Note: the PDK is modified. The flow below ran on ASAP7 with modified .lib files, in which the cells' delays, pin capacitances and power were randomly rescaled. The results are therefore not those of the original ASAP7. The other PDK files (.lef, .gds, wire RC) are unchanged.

**src/rtl/cpu_types_pkg.sv**
```systemverilog
// Shared CPU/RAM interface types and constants for the cache-control path.
// Includes the arbiter state enum and the load value returned on failed accesses.
package cpu_types_pkg;

    typedef logic [31:0] word_t;

    typedef enum logic [1:0] {
        FREE,
        BUSY,
        ACCESS,
        ERROR
    } ramstate_t;

    typedef enum logic [1:0] {
        IDLE,
        DGRANT,
        IGRANT
    } arb_state_t;

    localparam word_t BADWORD = 32'hBAD1BAD1;

endpackage

```
**src/rtl/ram_arbiter.sv**
```systemverilog
// Arbitrates instruction and data cache requests onto one RAM port.
// Data has priority; instruction is forced after STARVE data grants while it waits.
module ram_arbiter
    import cpu_types_pkg::*;
#(
    parameter int unsigned STARVE  = 4,
    parameter int unsigned TIMEOUT = 64,
    parameter word_t       BADWORD = cpu_types_pkg::BADWORD
) (
    input  logic      CLK,
    input  logic      RST,
    input  logic      iREN,
    input  word_t     iaddr,
    input  logic      dREN,
    input  logic      dWEN,
    input  word_t     daddr,
    input  word_t     dstore,
    output logic      iwait,
    output logic      dwait,
    output word_t     iload,
    output word_t     dload,
    output logic      ramREN,
    output logic      ramWEN,
    output word_t     ramaddr,
    output word_t     ramstore,
    input  word_t     ramload,
    input  ramstate_t ramstate,
    output logic      err
);

    localparam logic [2:0] StarveMax   = 3'(STARVE);
    localparam logic [6:0] TimeoutLast = 7'(TIMEOUT - 1);

    arb_state_t state_q;
    logic [2:0] dcount_q;
    logic [6:0] tcount_q;
    logic       err_q;

    logic d_req;
    logic req_held;
    logic done_ok;
    logic done_bad;
    logic done;

    // A grant only completes while its request is still held; a withdrawn
    // request aborts silently.
    always_comb begin
        d_req    = dREN | dWEN;
        req_held = 1'b0;
        if (state_q == DGRANT) begin
            req_held = d_req;
        end else if (state_q == IGRANT) begin
            req_held = iREN;
        end
        done_ok  = req_held && (ramstate == ACCESS);
        done_bad = req_held && !done_ok
                   && ((ramstate == ERROR) || (tcount_q == TimeoutLast));
        done     = done_ok | done_bad;
    end

    always_comb begin
        iwait    = 1'b1;
        dwait    = 1'b1;
        iload    = '0;
        dload    = '0;
        ramREN   = 1'b0;
        ramWEN   = 1'b0;
        ramaddr  = '0;
        ramstore = '0;
        case (state_q)
            DGRANT: begin
                ramaddr  = daddr;
                ramstore = dstore;
                ramWEN   = dWEN;
                ramREN   = dREN & ~dWEN;
                dwait    = ~done;
                if (done_ok) begin
                    dload = ramload;
                end else if (done_bad) begin
                    dload = BADWORD;
                end
            end
            IGRANT: begin
                ramaddr = iaddr;
                ramREN  = 1'b1;
                iwait   = ~done;
                if (done_ok) begin
                    iload = ramload;
                end else if (done_bad) begin
                    iload = BADWORD;
                end
            end
            default: ;
        endcase
    end

    always_ff @(posedge CLK) begin
        if (RST) begin
            state_q  <= IDLE;
            dcount_q <= '0;
            tcount_q <= '0;
            err_q    <= 1'b0;
        end else begin
            case (state_q)
                IDLE: begin
                    tcount_q <= '0;
                    if (d_req && !(iREN && (dcount_q == StarveMax))) begin
                        state_q <= DGRANT;
                    end else if (iREN) begin
                        state_q <= IGRANT;
                    end
                end
                DGRANT, IGRANT: begin
                    tcount_q <= tcount_q + 7'd1;
                    if (!req_held || done) begin
                        state_q <= IDLE;
                    end
                end
                default: state_q <= IDLE;
            endcase
            if (done_bad) begin
                err_q <= 1'b1;
            end
            // Streak of data completions seen while an instruction fetch waits.
            if (done) begin
                if ((state_q == IGRANT) || !iREN) begin
                    dcount_q <= '0;
                end else if (dcount_q != StarveMax) begin
                    dcount_q <= dcount_q + 3'd1;
                end
            end
        end
    end

    assign err = err_q;

endmodule
```
**config.mk**
```make
export PLATFORM = asap7
export DESIGN_NAME = ram_arbiter
export DESIGN_NICKNAME = d
export VERILOG_FILES = /design/src/rtl/cpu_types_pkg.sv /design/src/rtl/ram_arbiter.sv
export SDC_FILE = /design/constraint.sdc
export NUM_CORES = 1
export LEC_CHECK = 0
export BC_NLDM_LIB_FILES = /design/modified/asap7sc7p5t_AO_RVT_FF_nldm_211120.lib /design/modified/asap7sc7p5t_INVBUF_RVT_FF_nldm_220122.lib /design/modified/asap7sc7p5t_OA_RVT_FF_nldm_211120.lib /design/modified/asap7sc7p5t_SIMPLE_RVT_FF_nldm_211120.lib /design/modified/asap7sc7p5t_SEQ_RVT_FF_nldm_220123.lib
export BUFFER_PORTS_ARGS = -buffer_cell BUFx3_ASAP7_75t_R
export CAP_MARGIN = 20
export CORE_AREA = 1.2 1.2 10.8 9.1
export CORNER = BC
export CTS_CLUSTER_SIZE = 30
export DETAILED_ROUTE_END_ITERATION = 7
export DIE_AREA = 0 0 12 10.3
export GPL_ROUTABILITY_DRIVEN = 0
export PLACE_DENSITY = 0.84
export SKIP_CTS_REPAIR_TIMING = 1
export SLEW_MARGIN = 10
export SYNTH_ARGS = -nofsm -noshare
export SYNTH_HDL_FRONTEND = slang
export SYNTH_SLANG_ARGS = --single-unit
```
**constraint.sdc**
```tcl
# times in ps, capacitances in fF
create_clock -name CLK -period 335 [get_ports CLK]
set_input_delay 67 -clock CLK [delete_from_list [all_inputs] [get_ports CLK]]
set_output_delay 67 -clock CLK [all_outputs]
set_load 1 [all_outputs]
```
**asap7_excerpts/config.mk**
```make
# From asap7/config.mk (excerpt)
# A value set with ?= is a default, which the design's own settings replace.
export DONT_USE_CELLS          = *x1p*_ASAP7* *xp*_ASAP7*
export DONT_USE_CELLS          += SDF* ICG*
export IO_PLACER_H             ?= M4
export IO_PLACER_V             ?= M5
export MIN_ROUTING_LAYER       ?= M2
export MIN_CLK_ROUTING_LAYER   ?= M4
export MAX_ROUTING_LAYER       ?= M7
```
**asap7_excerpts/tech.lef**
```lef
# From asap7/lef/asap7_tech_1x_201209.lef (excerpt)
LAYER M2
  TYPE ROUTING ;
  DIRECTION HORIZONTAL ;
  WIDTH 0.018 ;
  PITCH 0.045 0.036 ;
END M2
LAYER M3
  TYPE ROUTING ;
  DIRECTION VERTICAL ;
  PITCH 0.036 ;
  WIDTH 0.018 ;
END M3
LAYER M4
  TYPE ROUTING ;
  DIRECTION HORIZONTAL ;
  PITCH 0.048 ;
  WIDTH 0.024 ;
END M4
LAYER M5
  TYPE ROUTING ;
  DIRECTION VERTICAL ;
  PITCH 0.048 ;
  WIDTH 0.024 ;
END M5
LAYER M6
  TYPE ROUTING ;
  DIRECTION HORIZONTAL ;
  PITCH 0.064 ;
  WIDTH 0.032 ;
END M6
LAYER M7
  TYPE ROUTING ;
  DIRECTION VERTICAL ;
  PITCH 0.064 ;
  WIDTH 0.032 ;
  TYPE ROUTING ;
  DIRECTION VERTICAL ;
END M7
# From asap7/lef/asap7sc7p5t_28_R_1x_220121a.lef (excerpt)
SITE asap7sc7p5t
  CLASS CORE ;
  SIZE 0.054 BY 0.270 ;
END asap7sc7p5t
```
**asap7_excerpts/setRC.tcl**
```tcl
# From asap7/setRC.tcl (excerpt)
# kohm/um and fF/um, for estimates until the routed wires are extracted.
set_layer_rc -layer M2 -resistance 4.62311E-02 -capacitance 1.84542E-01
set_layer_rc -layer M3 -resistance 3.63251E-02 -capacitance 1.53955E-01
set_layer_rc -layer M4 -resistance 2.03083E-02 -capacitance 1.89434E-01
set_layer_rc -layer M5 -resistance 1.93005E-02 -capacitance 1.71593E-01
set_layer_rc -layer M6 -resistance 1.18619E-02 -capacitance 1.76146E-01
set_layer_rc -layer M7 -resistance 1.25311E-02 -capacitance 1.47030E-01
set_wire_rc -signal -resistance 3.23151E-02 -capacitance 1.73323E-01
set_wire_rc -clock -resistance 5.13971E-02 -capacitance 1.44549E-01
```
**asap7_excerpts/modified/cells.lib**
```liberty
/* modified .lib (not the original values) */
/* An excerpt, not the whole library; the values are the modified ones that the flow read. Cells:
   for some kinds of gate, the type with the most instances after synthesis of the first run. Some
   cells of the worst setup path after layout of the first run are included. Some of that path's
   arcs have their delay table, with only the index points near the path's slews and loads. Further
   tables are examples, with their first few index points only. All files have the units and
   conditions of the first. Everything else is left out. */
/* /design/modified/asap7sc7p5t_AO_RVT_FF_nldm_211120.lib (modified) */
library (asap7sc7p5t_AO_RVT_FF_nldm_211120) {
  delay_model : table_lookup;
  capacitive_load_unit (1,ff);
  leakage_power_unit : "1pW";
  time_unit : "1ps";
  voltage_unit : "1V";
  nom_voltage : 0.77;
  lu_table_template (delay_template_7x7_x1) {
    variable_1 : input_net_transition;
    variable_2 : total_output_net_capacitance;
  }
  power_lut_template (power_template_7x7_x1) {
    variable_1 : input_transition_time;
    variable_2 : total_output_net_capacitance;
  }
  cell (AO22x1_ASAP7_75t_R) {
    area : 0.13122;
    leakage_power () {
      value : 36.6576;
    }
    pin (Y) {
      direction : output;
      function : "(A1 * A2) + (B1 * B2)";
      timing () {
        related_pin : "A1";
        timing_sense : positive_unate;
        timing_type : combinational;
        cell_rise (delay_template_7x7_x1) {
          index_1 ("5, 10, 20");
          index_2 ("0.72, 1.44, 2.88");
          values ( \
            "18.4725, 21.4264, 26.5235", \
            "19.6172, 22.5672, 27.6642", \
            "21.7798, 24.7437, 29.8481" \
          );
        }
      }
      internal_power () {
        related_pin : "B2";
        when : "(!A1 * !A2 * B1)";
        rise_power (power_template_7x7_x1) {
          index_1 ("5, 10, 20");
          index_2 ("0.72, 1.44");
          values ( \
            "0.150553, 0.156709", \
            "0.145445, 0.151242", \
            "0.14092, 0.144796" \
          );
        }
      }
    }
    pin (A1) {
      direction : input;
      capacitance : 0.37776;
      rise_capacitance : 0.37776;
      fall_capacitance : 0.377547;
    }
    pin (A2) {
      direction : input;
      capacitance : 0.410495;
      rise_capacitance : 0.405455;
      fall_capacitance : 0.410495;
    }
    pin (B1) {
      direction : input;
      capacitance : 0.399932;
      rise_capacitance : 0.399932;
      fall_capacitance : 0.395208;
    }
    pin (B2) {
      direction : input;
      capacitance : 0.424177;
      rise_capacitance : 0.424177;
      fall_capacitance : 0.423652;
    }
  }
}
/* /design/modified/asap7sc7p5t_INVBUF_RVT_FF_nldm_220122.lib (modified) */
library (asap7sc7p5t_INVBUF_RVT_FF_nldm_211120) {
  lu_table_template (delay_template_7x7_x1) {
    variable_1 : input_net_transition;
    variable_2 : total_output_net_capacitance;
  }
  cell (BUFx2_ASAP7_75t_R) {
    area : 0.0729;
    leakage_power () {
      value : 45.2289;
    }
    pin (Y) {
      direction : output;
      function : "A";
    }
    pin (A) {
      direction : input;
      capacitance : 0.750155;
      rise_capacitance : 0.750155;
      fall_capacitance : 0.749718;
    }
  }
  cell (BUFx3_ASAP7_75t_R) {
    area : 0.08748;
    pin (Y) {
      direction : output;
      function : "A";
      timing () {
        related_pin : "A";
        timing_sense : positive_unate;
        timing_type : combinational;
        cell_rise (delay_template_7x7_x1) {
          index_1 ("5, 10, 20, 40");
          index_2 ("1.44, 2.88");
          values ( \
            "7.7714, 8.89137", \
            "8.79563, 9.90099", \
            "10.6031, 11.7217", \
            "12.996, 14.1561" \
          );
        }
      }
    }
    pin (A) {
      direction : input;
      capacitance : 0.901567;
      rise_capacitance : 0.901376;
      fall_capacitance : 0.901567;
    }
  }
  cell (INVx1_ASAP7_75t_R) {
    area : 0.04374;
    leakage_power () {
      value : 29.6807;
    }
    pin (Y) {
      direction : output;
      function : "!A";
      timing () {
        related_pin : "A";
        timing_sense : negative_unate;
        timing_type : combinational;
        cell_rise (delay_template_7x7_x1) {
          index_1 ("20, 40, 80");
          index_2 ("2.88, 5.76");
          values ( \
            "14.3061, 21.0733", \
            "19.0822, 27.2417", \
            "25.6863, 36.6709" \
          );
        }
      }
    }
    pin (A) {
      direction : input;
      capacitance : 0.64953;
      rise_capacitance : 0.649494;
      fall_capacitance : 0.64953;
    }
  }
}
/* /design/modified/asap7sc7p5t_OA_RVT_FF_nldm_211120.lib (modified) */
library (asap7sc7p5t_OA_RVT_FF_nldm_211120) {
  lu_table_template (delay_template_7x7_x1) {
    variable_1 : input_net_transition;
    variable_2 : total_output_net_capacitance;
  }
  power_lut_template (power_template_7x7_x1) {
    variable_1 : input_transition_time;
    variable_2 : total_output_net_capacitance;
  }
  cell (OA21x2_ASAP7_75t_R) {
    area : 0.10206;
    leakage_power () {
      value : 104.186;
    }
    pin (Y) {
      direction : output;
      function : "(A1 * B) + (A2 * B)";
      timing () {
        related_pin : "A1";
        timing_sense : positive_unate;
        timing_type : combinational;
        cell_rise (delay_template_7x7_x1) {
          index_1 ("5, 10, 20");
          index_2 ("1.44, 2.88, 5.76");
          values ( \
            "10.5727, 12.2833, 15.2135", \
            "11.5606, 13.2716, 16.1995", \
            "13.4547, 15.1481, 18.07" \
          );
        }
      }
      internal_power () {
        related_pin : "B";
        when : "(!A1 * A2)";
        rise_power (power_template_7x7_x1) {
          index_1 ("5, 10, 20");
          index_2 ("1.44, 2.88, 5.76");
          values ( \
            "0.210045, 0.219765, 0.230597", \
            "0.204337, 0.213413, 0.22482", \
            "0.199737, 0.206231, 0.210231" \
          );
        }
      }
    }
    pin (A1) {
      direction : input;
      capacitance : 0.661642;
      rise_capacitance : 0.652828;
      fall_capacitance : 0.661642;
    }
    pin (A2) {
      direction : input;
      capacitance : 0.693884;
      rise_capacitance : 0.693884;
      fall_capacitance : 0.69381;
    }
    pin (B) {
      direction : input;
      capacitance : 0.680863;
      rise_capacitance : 0.680863;
      fall_capacitance : 0.6733;
    }
  }
}
/* /design/modified/asap7sc7p5t_SIMPLE_RVT_FF_nldm_211120.lib (modified) */
library (asap7sc7p5t_SIMPLE_RVT_FF_nldm_250407) {
  lu_table_template (delay_template_7x7) {
    variable_1 : input_net_transition;
    variable_2 : total_output_net_capacitance;
  }
  cell (AND2x2_ASAP7_75t_R) {
    area : 0.08748;
    pin (Y) {
      direction : output;
      function : "(A * B)";
      timing () {
        related_pin : "B";
        timing_sense : positive_unate;
        timing_type : combinational;
        cell_rise (delay_template_7x7) {
          index_1 ("20, 40, 80");
          index_2 ("1.44, 2.88, 5.76, 11.52, 23.04, 46.08");
          values ( \
            "20.7281, 23.5023, 28.333, 37.1173, 54.1363, 87.9573", \
            "24.642, 27.4722, 32.3591, 41.2803, 58.3326, 92.133", \
            "29.7336, 32.6156, 37.5392, 46.4239, 63.5385, 97.4431" \
          );
        }
      }
    }
    pin (A) {
      direction : input;
      capacitance : 0.508974;
      rise_capacitance : 0.508974;
      fall_capacitance : 0.498812;
    }
    pin (B) {
      direction : input;
      capacitance : 0.51931;
      rise_capacitance : 0.518525;
      fall_capacitance : 0.51931;
    }
  }
  cell (AND3x1_ASAP7_75t_R) {
    area : 0.08748;
    cell_leakage_power : 54.81;
    leakage_power () {
      value : 54.81;
    }
    pin (Y) {
      direction : output;
      function : "(A * B * C)";
    }
    pin (A) {
      direction : input;
      capacitance : 0.58799;
      rise_capacitance : 0.58718;
      fall_capacitance : 0.58799;
    }
    pin (B) {
      direction : input;
      capacitance : 0.551202;
      rise_capacitance : 0.551202;
      fall_capacitance : 0.541148;
    }
    pin (C) {
      direction : input;
      capacitance : 0.580875;
      rise_capacitance : 0.580875;
      fall_capacitance : 0.57013;
    }
  }
  cell (AND4x1_ASAP7_75t_R) {
    area : 0.10206;
    pin (Y) {
      direction : output;
      function : "(A * B * C * D)";
      timing () {
        related_pin : "C";
        timing_sense : positive_unate;
        timing_type : combinational;
        cell_rise (delay_template_7x7) {
          index_1 ("40, 80");
          index_2 ("2.88, 5.76, 11.52");
          values ( \
            "37.214, 46.6733, 64.004", \
            "41.2497, 50.8019, 68.3185" \
          );
        }
      }
    }
    pin (A) {
      direction : input;
      capacitance : 0.591831;
      rise_capacitance : 0.590749;
      fall_capacitance : 0.591831;
    }
    pin (B) {
      direction : input;
      capacitance : 0.552473;
      rise_capacitance : 0.552473;
      fall_capacitance : 0.542984;
    }
    pin (C) {
      direction : input;
      capacitance : 0.5509;
      rise_capacitance : 0.5509;
      fall_capacitance : 0.540569;
    }
    pin (D) {
      direction : input;
      capacitance : 0.56705;
      rise_capacitance : 0.56705;
      fall_capacitance : 0.556063;
    }
  }
  cell (NAND2x1_ASAP7_75t_R) {
    area : 0.08748;
    cell_leakage_power : 50.3857;
    leakage_power () {
      value : 50.3857;
    }
    pin (Y) {
      direction : output;
      function : "(!A) + (!B)";
      timing () {
        related_pin : "A";
        timing_sense : negative_unate;
        timing_type : combinational;
        cell_rise (delay_template_7x7) {
          index_1 ("5, 10");
          index_2 ("0.72, 1.44, 2.88");
          values ( \
            "5.9713, 7.51304, 10.51", \
            "7.23336, 8.78431, 11.8016" \
          );
        }
      }
    }
    pin (A) {
      direction : input;
      capacitance : 1.19767;
      rise_capacitance : 1.19767;
      fall_capacitance : 1.16029;
    }
    pin (B) {
      direction : input;
      capacitance : 1.19941;
      rise_capacitance : 1.19762;
      fall_capacitance : 1.19941;
    }
  }
  cell (NOR2x1_ASAP7_75t_R) {
    area : 0.08748;
    cell_leakage_power : 40.3682;
    leakage_power () {
      value : 40.3682;
    }
    pin (Y) {
      direction : output;
      function : "(!A * !B)";
      timing () {
        related_pin : "A";
        timing_sense : negative_unate;
        timing_type : combinational;
        cell_rise (delay_template_7x7) {
          index_1 ("5, 10, 20");
          index_2 ("0.72, 1.44, 2.88");
          values ( \
            "6.38392, 8.16131, 11.6376", \
            "7.53061, 9.36473, 12.8585", \
            "9.00791, 11.1947, 15.0768" \
          );
        }
      }
    }
    pin (A) {
      direction : input;
      capacitance : 1.22017;
      rise_capacitance : 1.17908;
      fall_capacitance : 1.22017;
    }
    pin (B) {
      direction : input;
      capacitance : 1.23669;
      rise_capacitance : 1.23669;
      fall_capacitance : 1.2345;
    }
  }
  cell (OR3x1_ASAP7_75t_R) {
    area : 0.08748;
    cell_leakage_power : 36.4034;
    leakage_power () {
      value : 36.4034;
    }
    pin (Y) {
      direction : output;
      function : "(A) + (B) + (C)";
      timing () {
        related_pin : "A";
        timing_sense : positive_unate;
        timing_type : combinational;
        cell_rise (delay_template_7x7) {
          index_1 ("5, 10");
          index_2 ("0.72, 1.44");
          values ( \
            "10.6845, 12.9107", \
            "12.1897, 14.4187" \
          );
        }
      }
    }
    pin (A) {
      direction : input;
      capacitance : 0.738675;
      rise_capacitance : 0.738675;
      fall_capacitance : 0.737288;
    }
    pin (B) {
      direction : input;
      capacitance : 0.692901;
      rise_capacitance : 0.67965;
      fall_capacitance : 0.692901;
    }
    pin (C) {
      direction : input;
      capacitance : 0.730283;
      rise_capacitance : 0.715474;
      fall_capacitance : 0.730283;
    }
  }
  cell (XNOR2x2_ASAP7_75t_R) {
    area : 0.16038;
    cell_leakage_power : 155.909;
    leakage_power () {
      value : 155.909;
    }
    pin (Y) {
      direction : output;
      function : "(A * B) + (!A * !B)";
      timing () {
        related_pin : "A";
        timing_sense : non_unate;
        timing_type : combinational;
        cell_rise (delay_template_7x7) {
          index_1 ("5, 10, 20");
          index_2 ("1.44, 2.88");
          values ( \
            "22.1868, 24.6129", \
            "23.423, 25.8549", \
            "25.5868, 28.0156" \
          );
        }
      }
    }
    pin (A) {
      direction : input;
      capacitance : 1.10388;
      rise_capacitance : 1.09735;
      fall_capacitance : 1.10388;
    }
    pin (B) {
      direction : input;
      capacitance : 1.03463;
      rise_capacitance : 1.03463;
      fall_capacitance : 0.936581;
    }
  }
}
/* /design/modified/asap7sc7p5t_SEQ_RVT_FF_nldm_220123.lib (modified) */
library (asap7sc7p5t_SEQ_RVT_FF_nldm_220123) {
  lu_table_template (delay_template_7x7) {
    variable_1 : input_net_transition;
    variable_2 : total_output_net_capacitance;
  }
  power_lut_template (passive_power_template_7x1) {
    variable_1 : input_transition_time;
  }
  cell (DFFHQNx1_ASAP7_75t_R) {
    area : 0.2916;
    leakage_power () {
      value : 81.3769;
    }
    pin (QN) {
      direction : output;
      function : "IQN";
      timing () {
        related_pin : "CLK";
        timing_sense : non_unate;
        timing_type : rising_edge;
        cell_fall (delay_template_7x7) {
          index_1 ("10, 20");
          index_2 ("11.52, 23.04");
          values ( \
            "41.3645, 58.2742", \
            "43.0652, 59.9569" \
          );
        }
      }
    }
    pin (CLK) {
      direction : input;
      capacitance : 0.621192;
      rise_capacitance : 0.615764;
      fall_capacitance : 0.621192;
      internal_power () {
        when : "(!D * !QN)";
        fall_power (passive_power_template_7x1) {
          index_1 ("5, 10, 20");
          values ( \
            "0.562052, 0.557515, 0.553478" \
          );
        }
      }
    }
    pin (D) {
      direction : input;
      capacitance : 0.739406;
      rise_capacitance : 0.739406;
      fall_capacitance : 0.736915;
    }
    ff (IQN,IQNN) {
      clocked_on : "CLK";
      next_state : "!D";
    }
  }
}
```
Results with the modified .lib:
The excerpt's cells in the synthesized netlist of the first run
{"cell": "OA21x2", "count": 41, "area_um2": 4.184}
{"cell": "AND3x1", "count": 41, "area_um2": 3.587}
{"cell": "AND2x2", "count": 37, "area_um2": 3.237}
{"cell": "AO22x1", "count": 32, "area_um2": 4.199}
{"cell": "BUFx2", "count": 22, "area_um2": 1.604}
{"cell": "INVx1", "count": 16, "area_um2": 0.700}
{"cell": "DFFHQNx1", "count": 13, "area_um2": 3.791}
{"cell": "AND4x1", "count": 6, "area_um2": 0.612}
{"cell": "NAND2x1", "count": 6, "area_um2": 0.525}
{"cell": "OR3x1", "count": 5, "area_um2": 0.437}
{"cell": "BUFx3", "count": 3, "area_um2": 0.262}
{"cell": "NOR2x1", "count": 3, "area_um2": 0.262}
{"cell": "XNOR2x2", "count": 2, "area_um2": 0.321}
{"cell": "other types (15)", "count": 24, "area_um2": 2.785}
{"cell": "total", "count": 251, "area_um2": 26.506}

Slew, load and delay along the final worst setup path of the first run
Extracted parasitics: loads include the wires, and delays are computed at the effective capacitance, not at the whole load.
{"block": "layout_launch", "path_type": "register to output", "launch_clk_at_ps": 22.0}
{"cell": "DFFHQNx1", "arc": "CLK->QN", "edge_in_out": "rise->fall", "input_wire_delay_ps": 0.0, "in_slew_ps": 14.7, "fanout": 12, "load_fF": 11.77, "cell_delay_ps": 42.1}
{"cell": "INVx1", "arc": "A->Y", "edge_in_out": "fall->rise", "input_wire_delay_ps": 0.9, "in_slew_ps": 43.1, "fanout": 6, "load_fF": 5.00, "cell_delay_ps": 25.5}
{"cell": "AND2x2", "arc": "B->Y", "edge_in_out": "rise->rise", "input_wire_delay_ps": 0.5, "in_slew_ps": 35.5, "fanout": 35, "load_fF": 19.15, "cell_delay_ps": 49.0}
{"cell": "AND4x1", "arc": "C->Y", "edge_in_out": "rise->rise", "input_wire_delay_ps": 1.2, "in_slew_ps": 72.8, "fanout": 14, "load_fF": 9.38, "cell_delay_ps": 60.2}
{"cell": "AND2x2", "arc": "B->Y", "edge_in_out": "rise->rise", "input_wire_delay_ps": 1.8, "in_slew_ps": 71.4, "fanout": 1, "load_fF": 1.15, "cell_delay_ps": 28.0}
{"cell": "BUFx3", "arc": "A->Y", "edge_in_out": "rise->rise", "input_wire_delay_ps": 0.1, "in_slew_ps": 10.2, "fanout": 1, "load_fF": 1.43, "cell_delay_ps": 8.8}
{"block": "layout_capture", "arrival_time_ps": 240.4, "required_ps": 268.0, "setup_slack_ps": 27.6}

Results with the modified .lib:
==> flow_metrics.py, run 1 <==
metrics = {
    "synth": {
        "synth_area_per_cell_sq_um": 0.1056,
        "synth.ff_latch_count": 13,
        "synth_area_leaders": "AO22x1_ASAP7_75t_R (16%), OA21x2_ASAP7_75t_R (16%), DFFHQNx1_ASAP7_75t_R (14%)",
        "synth-warning-count": 1,
        "synth_cell_types": 28,
        "synth_flop_cell": "DFFHQNx1_ASAP7_75t_R",
        "synthCells": 251,
        "post_synth_arst_share": 0,
        "netlist.area_leader.share": 0.1584,
        "synth_commonest_cells": "AND3x1_ASAP7_75t_R (41), OA21x2_ASAP7_75t_R (41), AND2x2_ASAP7_75t_R (37)",
        "portion_of_the_post_synthesis_area_used_by_sequential_elements": 0.1430,
        "synth_area_leader_cell": "AO22x1_ASAP7_75t_R",
        "syn-cell-area_sq_um": 26.51,
        "synthesis.nets": 386,
    },
    "finish": {
        "insertedDiodeCount": 0,
        "post_route_cells_drive_above_1_share": 0.7246,
        "final_nets": 637,
        "area_growth_syn_to_layout_pct": 89.66,
    },
    "sta": {
        "fin_crit_ps": 307.4,
        "tightest_slew_ps": 82.51,
        "finalHoldViolations": 0,
        "layout_worst_path_cycle_share": 0.9176,
        "timing.final.setup_violations": 0,
        "maxSlewHeadroom": 0.7422,
        "grt_setup_unrepaired": "no",
        "number_of_pins_with_negative_max_slew_slack_in_the_final_report": 0,
        "timing.setup.tns_ps": 0,
        "timing.clock.skew_ps": 1.618,
        "clock.fmax_ghz": 3.253,
        "minimum_setup_slack_in_the_final_design_ps": 27.60,
    },
    "clock_tree": {
        "clk_transition_reported_paths_ps": 15,
        "cts_tree": "done",
        "cts-buffers-inserted": 3,
        "cts.root.buffer_cell": "BUFx2_ASAP7_75t_R",
        "ctsHtreeMaxLevel": 1,
        "cts.sinks": 13,
        "clk-insertion-delay-late_ps": 22,
        "cts-root-to-sink-buffers": 2,
    },
    "route": {
        "route.m3.wl_um": 504,
        "drt-pass1-iter-count": 4,
        "m4WireLength_um": 251,
        "wire_per_inst_um": 2.346,
        "wl_m2_um": 406,
        "wl_mm": 1.307,
        "drc": 0,
        "route.detailed.vias_per_inst": 6.517,
        "route.antenna.remaining_nets": 0,
        "drt-initial-drc-count": 70,
        "routed-via-count": 3630,
    },
    "global_route": {
        "maximum_number_of_pins_on_one_net_before_global_route_repair": 40,
        "grt_pass1_wl_mm": 1.937,
        "global_route_total_overflow": 0,
        "groute.usage.overall": 0.1222,
        "first_global_vias": 3298,
    },
    "floorplanning": {
        "initial_core_util": 0.3668,
        "core.rowCount": 28,
        "ioPinCount": 268,
        "die-area_sq_um": 123.6,
        "die_width_um": 12,
        "chipHeight_um": 10.30,
        "placeableCoreArea_sq_um": 72.26,
    },
    "power_and_ir_drop": {
        "vdd.ir_drop.worst_v": 0.001588,
        "power_density_nw_per_um2": 4349,
        "power.leakage_nw": 24.54,
    },
    "critical_path": {
        "reg2regPathDepth": 5,
        "setup.worst_path.class": "reg -> out",
        "biggest_fanout_along_the_worst_timing_path": 35,
        "critPathRequiredTime_ps": 268,
        "worstPathArrival_ps": 240,
        "endpoint_kind": "primary output",
        "startpoint_type": "flip-flop",
    },
    "placed_design": {
        "placement.io_buffers": 267,
        "placement.setup.worst_slack_ps": 43.75,
        "post-dp-hpwl_mm": 1.145,
    },
    "status": {
        "run_status": "finished clean",
    },
    "min_path": {
        "hold-path-cell-count": 2,
        "hp-class": "reg -> reg",
    },
    "job": {
        "drv_cap": 0,
    },
}
[final cells by class]
class | count | area, sq um
Inverter | 16 | 0.6998
Clock buffer | 3 | 0.2187
Fill cell | 444 | 21.99
Multi-Input combinational cell | 197 | 20.15
Timing Repair Buffer | 271 | 23.71
Clock inverter | 1 | 0.07290
Sequential cell | 13 | 3.791
Tap cell | 56 | 1.633
[state kept, by name (all words and copies together), names as in the netlist]
name      cells
dcount_q      3
err           1
state_q       2
tcount_q      7
[cells in the final DEF (no fill, tap or decap), types with 2 or more instances in the layout]
cell | netlist | routed
AND3x1_ASAP7_75t_R | 41 | 41
OA211x2_ASAP7_75t_R | 2 | 2
OA21x2_ASAP7_75t_R | 41 | 41
OR4x1_ASAP7_75t_R | 3 | 3
OR3x1_ASAP7_75t_R | 5 | 5
NAND2x1_ASAP7_75t_R | 6 | 6
BUFx2_ASAP7_75t_R | 22 | 3
AND4x1_ASAP7_75t_R | 6 | 6
AO22x1_ASAP7_75t_R | 32 | 32
AO221x1_ASAP7_75t_R | 2 | 2
INVx1_ASAP7_75t_R | 16 | 16
NOR2x1_ASAP7_75t_R | 3 | 3
BUFx3_ASAP7_75t_R | 3 | 271
AND2x2_ASAP7_75t_R | 37 | 37
DFFHQNx1_ASAP7_75t_R | 13 | 13
AO21x1_ASAP7_75t_R | 4 | 4
XNOR2x2_ASAP7_75t_R | 2 | 2
OAI21x1_ASAP7_75t_R | 3 | 3
[layer usage]
layer	share of wire	track usage
M5	0.11	0.07370
M3	0.39	0.2082
M4	0.19	0.1026
M7	0	0
M2	0.31	0.2237
M6	0	0
[path summary, 6_finish.rpt]
| kind | start | slack [ps] | to |
|---|---|---|---|
| setup / recovery | state_q[0] | 28 | dload[14] |
| hold / removal | err | 31 | err |
| setup reg to reg | tcount_q[0] | 142 | err |
| hold reg to reg | err | 31 | err |
[through the flow]
| stage | utilization | total power [mW] | std cells | hold slack, ps | instance area, sq um |
|---|---|---|---|---|---|
| after floorplan | - | 0.1069 | 251 | 31.11 | 26.51 |
| after global placement | 0.6917 | 0.1833 | 553 | 31.05 | 49.98 |
| after detailed placement | 0.6917 | 0.1844 | 553 | 30.70 | 49.98 |
| after CTS | 0.6957 | 0.2197 | 557 | 31.06 | 50.27 |
| after global routing | 0.6957 | 0.2272 | 557 | 32.74 | 50.27 |
| final | 0.6957 | 0.2186 | 557 | 30.95 | 50.27 |
[power breakdown]
part	internal [mW]	total, mW	switching (mW)	leakage [nW]
Combinational	0.0812	0.133	0.0514	23.3
Clock	0.0112	0.0360	0.0248	0.112
Sequential	0.0466	0.0500	0.00336	1.15
Total	0.139	0.219	0.0796	24.5
[critical path: stages (launching register included)]
cell                  delay, ps
DFFHQNx1_ASAP7_75t_R         42
INVx1_ASAP7_75t_R            26
AND2x2_ASAP7_75t_R           49
AND4x1_ASAP7_75t_R           60
AND2x2_ASAP7_75t_R           28
BUFx3_ASAP7_75t_R             9
[kinds of logic after synthesis]
group / count (synthesis) / synth area share
flip-flops: 13 / 0.1430
XOR/XNOR: 2 / 0.01210
buffers and inverters: 41 / 0.09681
AND/OR/NAND/NOR: 107 / 0.3647
AO/OA/AOI/OAI: 88 / 0.3834
Note: power is estimated with default switching activity, not from simulation.
==> run 2: changes to the inputs <==
--- a/config.mk
+++ b/config.mk
@@ -5,16 +5,17 @@
 export SDC_FILE = /design/constraint.sdc
 export NUM_CORES = 1
 export LEC_CHECK = 0
+export ABC_AREA = 1
 export BC_NLDM_LIB_FILES = /design/modified/asap7sc7p5t_AO_RVT_FF_nldm_211120.lib /design/modified/asap7sc7p5t_INVBUF_RVT_FF_nldm_220122.lib /design/modified/asap7sc7p5t_OA_RVT_FF_nldm_211120.lib /design/modified/asap7sc7p5t_SIMPLE_RVT_FF_nldm_211120.lib /design/modified/asap7sc7p5t_SEQ_RVT_FF_nldm_220123.lib
 export BUFFER_PORTS_ARGS = -buffer_cell BUFx3_ASAP7_75t_R
 export CAP_MARGIN = 20
-export CORE_AREA = 1.2 1.2 10.8 9.1
+export CORE_AREA = 1.2 1.2 11.7 9.9
 export CORNER = BC
 export CTS_CLUSTER_SIZE = 30
 export DETAILED_ROUTE_END_ITERATION = 7
-export DIE_AREA = 0 0 12 10.3
+export DIE_AREA = 0 0 12.9 11.1
 export GPL_ROUTABILITY_DRIVEN = 0
-export PLACE_DENSITY = 0.84
+export PLACE_DENSITY = 0.86
 export SKIP_CTS_REPAIR_TIMING = 1
 export SLEW_MARGIN = 10
 export SYNTH_ARGS = -nofsm -noshare
Results with the modified .lib:
==> flow_metrics.py, run 2 <==
metrics = {
    "power_and_ir_drop": {
        "logic_gate_share_of_total_power": 0.693,
        "switchingPower_mw": 0.1252,
        "p_seq_frac": 0.188,
        "power_report.internal_total_mw": 0.1525,
        "power_density_nw_per_um2": 4535,
        "report.power.total_mw": 0.2778,
        "power.leakage_nw": 28.52,
        "swShare": 0.4508,
        "vdd.ir_drop.worst_v": 0.001580,
        "clock_power_share": 0.119,
    },
    "floorplanning": {
        "chipHeight_um": 11.10,
        "die-area_sq_um": 143.2,
        "placeableCoreArea_sq_um": 87.23,
        "initial_core_util": 0.4357,
        "ioPinCount": 268,
        "core.rowCount": 31,
        "die_width_um": 12.90,
    },
    "min_path": {
        "hold_path_end": "err",
        "worstHoldStart": "err",
        "hp-class": "reg -> reg",
        "hold-path-cell-count": 3,
    },
    "sta": {
        "number_of_pins_with_negative_max_slew_slack_in_the_final_report": 0,
        "clock.fmax_ghz": 3.750,
        "tightest_slew_ps": 148.2,
        "timing.setup.tns_ps": 0,
        "layout_worst_path_cycle_share": 0.7961,
        "maxSlewHeadroom": 0.5370,
        "timing.clock.skew_ps": 1.426,
        "whs_ps": 31.29,
        "finalHoldViolations": 0,
        "timing.final.setup_violations": 0,
        "fin_crit_ps": 266.7,
        "minimum_setup_slack_in_the_final_design_ps": 68.31,
        "grt_setup_unrepaired": "no",
    },
    "synth": {
        "synth_area_per_cell_sq_um": 0.1030,
        "synth_cell_types": 27,
        "synth_area_leader_cell": "OAI21x1_ASAP7_75t_R",
        "synth_commonest_cells": "INVx1_ASAP7_75t_R (66), OAI21x1_ASAP7_75t_R (51), NAND2x1_ASAP7_75t_R (50)",
        "synth_flop_cell": "DFFHQNx1_ASAP7_75t_R",
        "netlist.area_leader.share": 0.1565,
        "synth.ff_latch_count": 13,
        "synth_area_leaders": "OAI21x1_ASAP7_75t_R (16%), NAND2x1_ASAP7_75t_R (12%), AND3x4_ASAP7_75t_R (11%)",
        "synth_most_common_cell": "INVx1_ASAP7_75t_R",
        "post_synth_arst_share": 0,
        "synthesis.nets": 504,
        "portion_of_the_post_synthesis_area_used_by_sequential_elements": 0.09973,
        "syn-cell-area_sq_um": 38.01,
        "synth-warning-count": 1,
        "synthCells": 369,
    },
    "global_route": {
        "first_global_vias": 3975,
        "maximum_number_of_pins_on_one_net_before_global_route_repair": 53,
        "global_route_total_overflow": 0,
        "grt_pass1_wl_mm": 2.079,
        "groute.usage.overall": 0.1115,
    },
    "clock_tree": {
        "cts.root.buffer_cell": "BUFx2_ASAP7_75t_R",
        "ctsHtreeMaxLevel": 1,
        "cts_tree": "done",
        "cts.sinks": 13,
        "clk_transition_reported_paths_ps": 13,
        "clk-insertion-delay-late_ps": 21,
        "cts-root-to-sink-buffers": 2,
        "cts-buffers-inserted": 3,
    },
    "finish": {
        "largest_register_ff_count": 7,
        "largest_registers": "tcount_q: 7 flops, dcount_q: 3 flops, state_q: 2 flops",
        "final_core_util": 0.7022,
        "final_cell_mix": "BUFx3_ASAP7_75t_R (273), INVx1_ASAP7_75t_R (66), OAI21x1_ASAP7_75t_R (51)",
        "final_common_cell": "BUFx3_ASAP7_75t_R",
        "final_nets": 756,
        "area_growth_syn_to_layout_pct": 61.14,
        "post-route-cell-area_sq_um": 61.25,
        "largest_register": "tcount_q",
        "final_cells": 682,
        "post_route_cells_drive_above_1_share": 0.6129,
        "insertedDiodeCount": 0,
    },
    "route": {
        "drt-initial-drc-count": 35,
        "wire_per_inst_um": 2.034,
        "route.detailed.vias_per_inst": 6.098,
        "routed-via-count": 4159,
        "drc": 0,
        "wl_mm": 1.387,
        "drt-pass1-iter-count": 2,
        "route.antenna.remaining_nets": 0,
    },
    "critical_path": {
        "worstPathArrival_ps": 200,
        "startpoint_type": "flip-flop",
        "reg2regPathDepth": 9,
        "cp-startpoint": "state_q[1]",
        "critPathRequiredTime_ps": 268,
        "biggest_fanout_along_the_worst_timing_path": 52,
        "r2r_end": "tcount_q[6]",
        "endpoint_kind": "primary output",
        "rr_startpoint": "state_q[1]",
        "worst-r2r-setup-slack_ps": 128,
        "setup.worst_path.class": "reg -> out",
    },
    "placed_design": {
        "dp_cells": 678,
        "placement.io_buffers": 267,
        "placement.setup.worst_slack_ps": 78.61,
        "post-dp-hpwl_mm": 1.218,
        "detailed_place.area_sq_um": 60.99,
    },
    "status": {
        "run_status": "finished clean",
    },
    "job": {
        "drv_cap": 0,
    },
}
run 2: cell count changes in the layout (fill, tap and decap cells not counted), moves of 11 or more:
cell	before	now
AND2x2_ASAP7_75t_R	37	1
AND3x1_ASAP7_75t_R	41	30
AND3x4_ASAP7_75t_R	0	20
AO22x1_ASAP7_75t_R	32	5
AO22x2_ASAP7_75t_R	0	27
INVx1_ASAP7_75t_R	16	66
INVx2_ASAP7_75t_R	0	35
NAND2x1_ASAP7_75t_R	6	50
OA21x2_ASAP7_75t_R	41	3
OAI21x1_ASAP7_75t_R	3	51
run 2: area by class of cell:
type / instances / area (sq um)
multi-input combinational: 226 / 26.23
fill: 492 / 25.98
timing repair buffer: 274 / 24.03
inverter: 103 / 5.132
sequential: 13 / 3.791
tap: 62 / 1.808
clock buffer: 3 / 0.2187
clock inverter: 1 / 0.04374
run 2: logic make-up (layout without fill, tap and decap cells):
family,Yosys count,in the layout,share of synthesized area
AOI/OAI and AO/OA,97,97,0.3153
DFF,13,13,0.09973
and+or+nand+nor,129,129,0.3748
buffers and inverters,130,381,0.2102
run 2: worst max path at each step:
stage | slack, ps | to | depth (start not counted)
2_1_floorplan | 113 | dload[13] | 7
3_3_place_gp | 78 | dload[20] | 8
3_5_place_dp | 79 | iload[19] | 8
4_1_cts | 79 | ramaddr[0] | 5
5_1_grt | 64 | ramaddr[0] | 5
6_report | 68 | ramaddr[0] | 5
run 2: critical path, stage by stage, from the launching register on:
cell and delay, ps:
DFFHQNx1_ASAP7_75t_R 38, INVx4_ASAP7_75t_R 9, NAND2x2_ASAP7_75t_R 11, INVx2_ASAP7_75t_R 36, AO22x1_ASAP7_75t_R 46, BUFx3_ASAP7_75t_R 10
run 2: layer usage:
metal	vias up	track usage	routed length (um)
M1	1663	-	-
M7	-	0	0
M3	376	0.2062	578
M2	1943	0.2303	437
M5	0	0.05982	162
M4	177	0.05201	209
M6	0	0	0
run 2: power by group through the flow:
| stage | combinational, mW | clock [mW] | sequential [mW] |
|---|---|---|---|
| 4_1_cts | 0.193 | 0.0336 | 0.0522 |
| 2_1_floorplan | 0.108 | 0 | 0.0533 |
| 6_report | 0.192 | 0.0332 | 0.0522 |
| 5_1_grt | 0.201 | 0.0357 | 0.0524 |
| 3_3_place_gp | 0.190 | 0 | 0.0536 |
| 3_5_place_dp | 0.193 | 0 | 0.0536 |
==> run 3: changes to the inputs <==
--- a/config.mk
+++ b/config.mk
@@ -9,13 +9,13 @@
 export BC_NLDM_LIB_FILES = /design/modified/asap7sc7p5t_AO_RVT_FF_nldm_211120.lib /design/modified/asap7sc7p5t_INVBUF_RVT_FF_nldm_220122.lib /design/modified/asap7sc7p5t_OA_RVT_FF_nldm_211120.lib /design/modified/asap7sc7p5t_SIMPLE_RVT_FF_nldm_211120.lib /design/modified/asap7sc7p5t_SEQ_RVT_FF_nldm_220123.lib
 export BUFFER_PORTS_ARGS = -buffer_cell BUFx3_ASAP7_75t_R
 export CAP_MARGIN = 20
-export CORE_AREA = 1.2 1.2 11.7 9.9
+export CORE_AREA = 1.2 1.2 12.7 10.6
 export CORNER = BC
 export CTS_CLUSTER_SIZE = 30
 export DETAILED_ROUTE_END_ITERATION = 7
-export DIE_AREA = 0 0 12.9 11.1
+export DIE_AREA = 0 0 13.9 11.8
 export GPL_ROUTABILITY_DRIVEN = 0
-export PLACE_DENSITY = 0.86
+export PLACE_DENSITY = 0.77
 export SKIP_CTS_REPAIR_TIMING = 1
 export SLEW_MARGIN = 10
 export SYNTH_ARGS = -nofsm -noshare
==> constraint.sdc (replaced) <==
# times in ps, capacitances in fF
create_clock -name CLK -period 230 [get_ports CLK]
set_input_delay 46 -clock CLK [delete_from_list [all_inputs] [get_ports CLK]]
set_output_delay 46 -clock CLK [all_outputs]
set_load 1 [all_outputs]
Results with the modified .lib:
==> flow_metrics.py, run 3 (synthesis results as in run 2) <==
metrics = {
    "sta": {
        "tightest_slew_ps": 93.67,
        "number_of_pins_with_negative_max_slew_slack_in_the_final_report": 0,
        "timing.final.setup_violations": 0,
        "timing.setup.tns_ps": 0,
        "finalHoldViolations": 0,
        "layout_worst_path_cycle_share": 0.9692,
        "maxSlewHeadroom": 0.7073,
        "timing.clock.skew_ps": 1.467,
        "clock.fmax_ghz": 4.486,
        "fin_crit_ps": 222.9,
        "grt_setup_unrepaired": "no",
    },
    "min_path": {
        "hold-path-cell-count": 3,
        "hold_path_end": "err",
        "worstHoldStart": "err",
        "hp-class": "reg -> reg",
    },
    "clock_tree": {
        "clk_transition_reported_paths_ps": 10,
        "ctsHtreeMaxLevel": 1,
        "clk-insertion-delay-late_ps": 25,
        "cts.sinks": 13,
        "cts.root.buffer_cell": "BUFx4_ASAP7_75t_R",
        "cts-buffers-inserted": 3,
        "cts-root-to-sink-buffers": 2,
        "cts_tree": "done",
    },
    "critical_path": {
        "cp.buffers_inverters": 3,
        "worstPathArrival_ps": 177,
        "endpoint_kind": "primary output",
        "critPathTopFamily": "simple AND/OR/NAND/NOR gates",
        "rr_startpoint": "state_q[1]",
        "crit_chain": "INVx4 -> NAND2x2 -> OAI22x1 -> NAND2x1 -> INVx3 -> AND3x4 -> BUFx3",
        "setup.worst_path.class": "reg -> out",
        "worst-r2r-setup-slack_ps": 87,
        "max_stage_delay_ps": 36,
        "r2r_end": "tcount_q[6]",
        "timing.critical_path.slowest_stage_cell": "DFFHQNx1_ASAP7_75t_R",
        "startpoint_type": "flip-flop",
        "critPathRequiredTime_ps": 184,
        "reg2regPathDepth": 9,
        "biggest_fanout_along_the_worst_timing_path": 28,
    },
    "route": {
        "drt-initial-drc-count": 112,
        "m4WireLength_um": 157,
        "route.antenna.remaining_nets": 0,
        "drc": 0,
        "routed-via-count": 4204,
        "route.detailed.vias_per_inst": 6.093,
        "wl_mm": 1.376,
        "wire_per_inst_um": 1.994,
        "wl_m2_um": 474,
        "drt-pass1-iter-count": 2,
        "route.m3.wl_um": 552,
    },
    "finish": {
        "largest_register": "tcount_q",
        "largest_register_ff_count": 7,
        "final_common_cell": "BUFx3_ASAP7_75t_R",
        "post_route_cells_drive_above_1_share": 0.6158,
        "final_nets": 758,
        "final_cell_mix": "BUFx3_ASAP7_75t_R (272), INVx1_ASAP7_75t_R (65), OAI21x1_ASAP7_75t_R (51)",
        "largest_registers": "tcount_q: 7 flops, dcount_q: 3 flops, state_q: 2 flops",
        "area_growth_syn_to_layout_pct": 62.83,
        "insertedDiodeCount": 0,
    },
    "floorplanning": {
        "ioPinCount": 268,
        "die_width_um": 13.90,
        "placeableCoreArea_sq_um": 105.1,
        "chipHeight_um": 11.80,
        "die-area_sq_um": 164.0,
        "core.rowCount": 34,
        "initial_core_util": 0.3617,
    },
    "global_route": {
        "groute.usage.overall": 0.09798,
        "maximum_number_of_pins_on_one_net_before_global_route_repair": 59,
        "global_route_total_overflow": 0,
        "first_global_vias": 4046,
        "grt_pass1_wl_mm": 2.092,
    },
    "power_and_ir_drop": {
        "vdd.ir_drop.worst_v": 0.002635,
        "power_density_nw_per_um2": 6802,
        "p_seq_frac": 0.181,
        "power_report.internal_total_mw": 0.2345,
        "report.power.total_mw": 0.4210,
        "switchingPower_mw": 0.1865,
        "logic_gate_share_of_total_power": 0.668,
        "swShare": 0.4430,
        "power.leakage_nw": 28.83,
        "clock_power_share": 0.151,
    },
    "placed_design": {
        "placement.io_buffers": 267,
        "post-dp-hpwl_mm": 1.211,
    },
    "job": {
        "drv_cap": 0,
    },
    "status": {
        "run_status": "finished clean",
    },
}
run 3: worst max-delay path by stage:
stage | from | to | slack, ps | cells after the start
detailed placement | dWEN | dload[24] | 26 | 7
finish | state_q[1] | dload[24] | 7 | 7
global route | state_q[1] | dload[24] | 3 | 7
CTS | state_q[1] | dload[24] | 10 | 7
global placement | dWEN | iload[18] | 28 | 7
floorplan | ramstate[1] | dload[13] | 50 | 7
run 3: power by group through the flow:
stage / Sequential, mW / Clock, mW / Combinational, mW
CTS: 0.0763 / 0.0647 / 0.283
global route: 0.0766 / 0.0673 / 0.294
detailed placement: 0.0781 / 0 / 0.282
global placement: 0.0780 / 0 / 0.279
finish: 0.0762 / 0.0635 / 0.281
floorplan: 0.0776 / 0 / 0.158
run 3: layout make-up:
class	instances	area, sq um
Fill cell	607	43.20
Clock buffer	3	0.3062
Sequential cell	13	3.791
Tap cell	68	1.983
Multi-Input combinational cell	226	26.23
Timing Repair Buffer	276	24.38
Inverter	103	5.132
Clock inverter	1	0.07290
run 3: worst min-delay path, delay by kind of cell (launching register included):
kind                   cells  cell delay [ps]
AO/OA/AOI/OAI              1                6
buffers and inverters      2               11
flip-flops                 1               21
run 3: routing by layer:
metal	track usage	share of wire	vias up
M3	0.1823	0.40	361
M6	0	0	0
M5	0.05449	0.14	0
M2	0.2105	0.34	1987
M1	-	-	1667
M4	0.03428	0.11	189
M7	0	0	-
run 3: through the flow:
step / hold slack [ps] / cells / utilization / setup slack [ps] / cell area (sq um)
after global placement: 31.06 / 686 / 0.5853 / 28.25 / 61.51
final: 31.58 / 690 / 0.5889 / 7.088 / 61.89
after detailed placement: 31.74 / 686 / 0.5853 / 26.20 / 61.51
after CTS: 32.00 / 690 / 0.5889 / 9.864 / 61.89
after global routing: 33.24 / 690 / 0.5889 / 2.640 / 61.89
after floorplan: 30.96 / 369 / - / 49.71 / 38.01
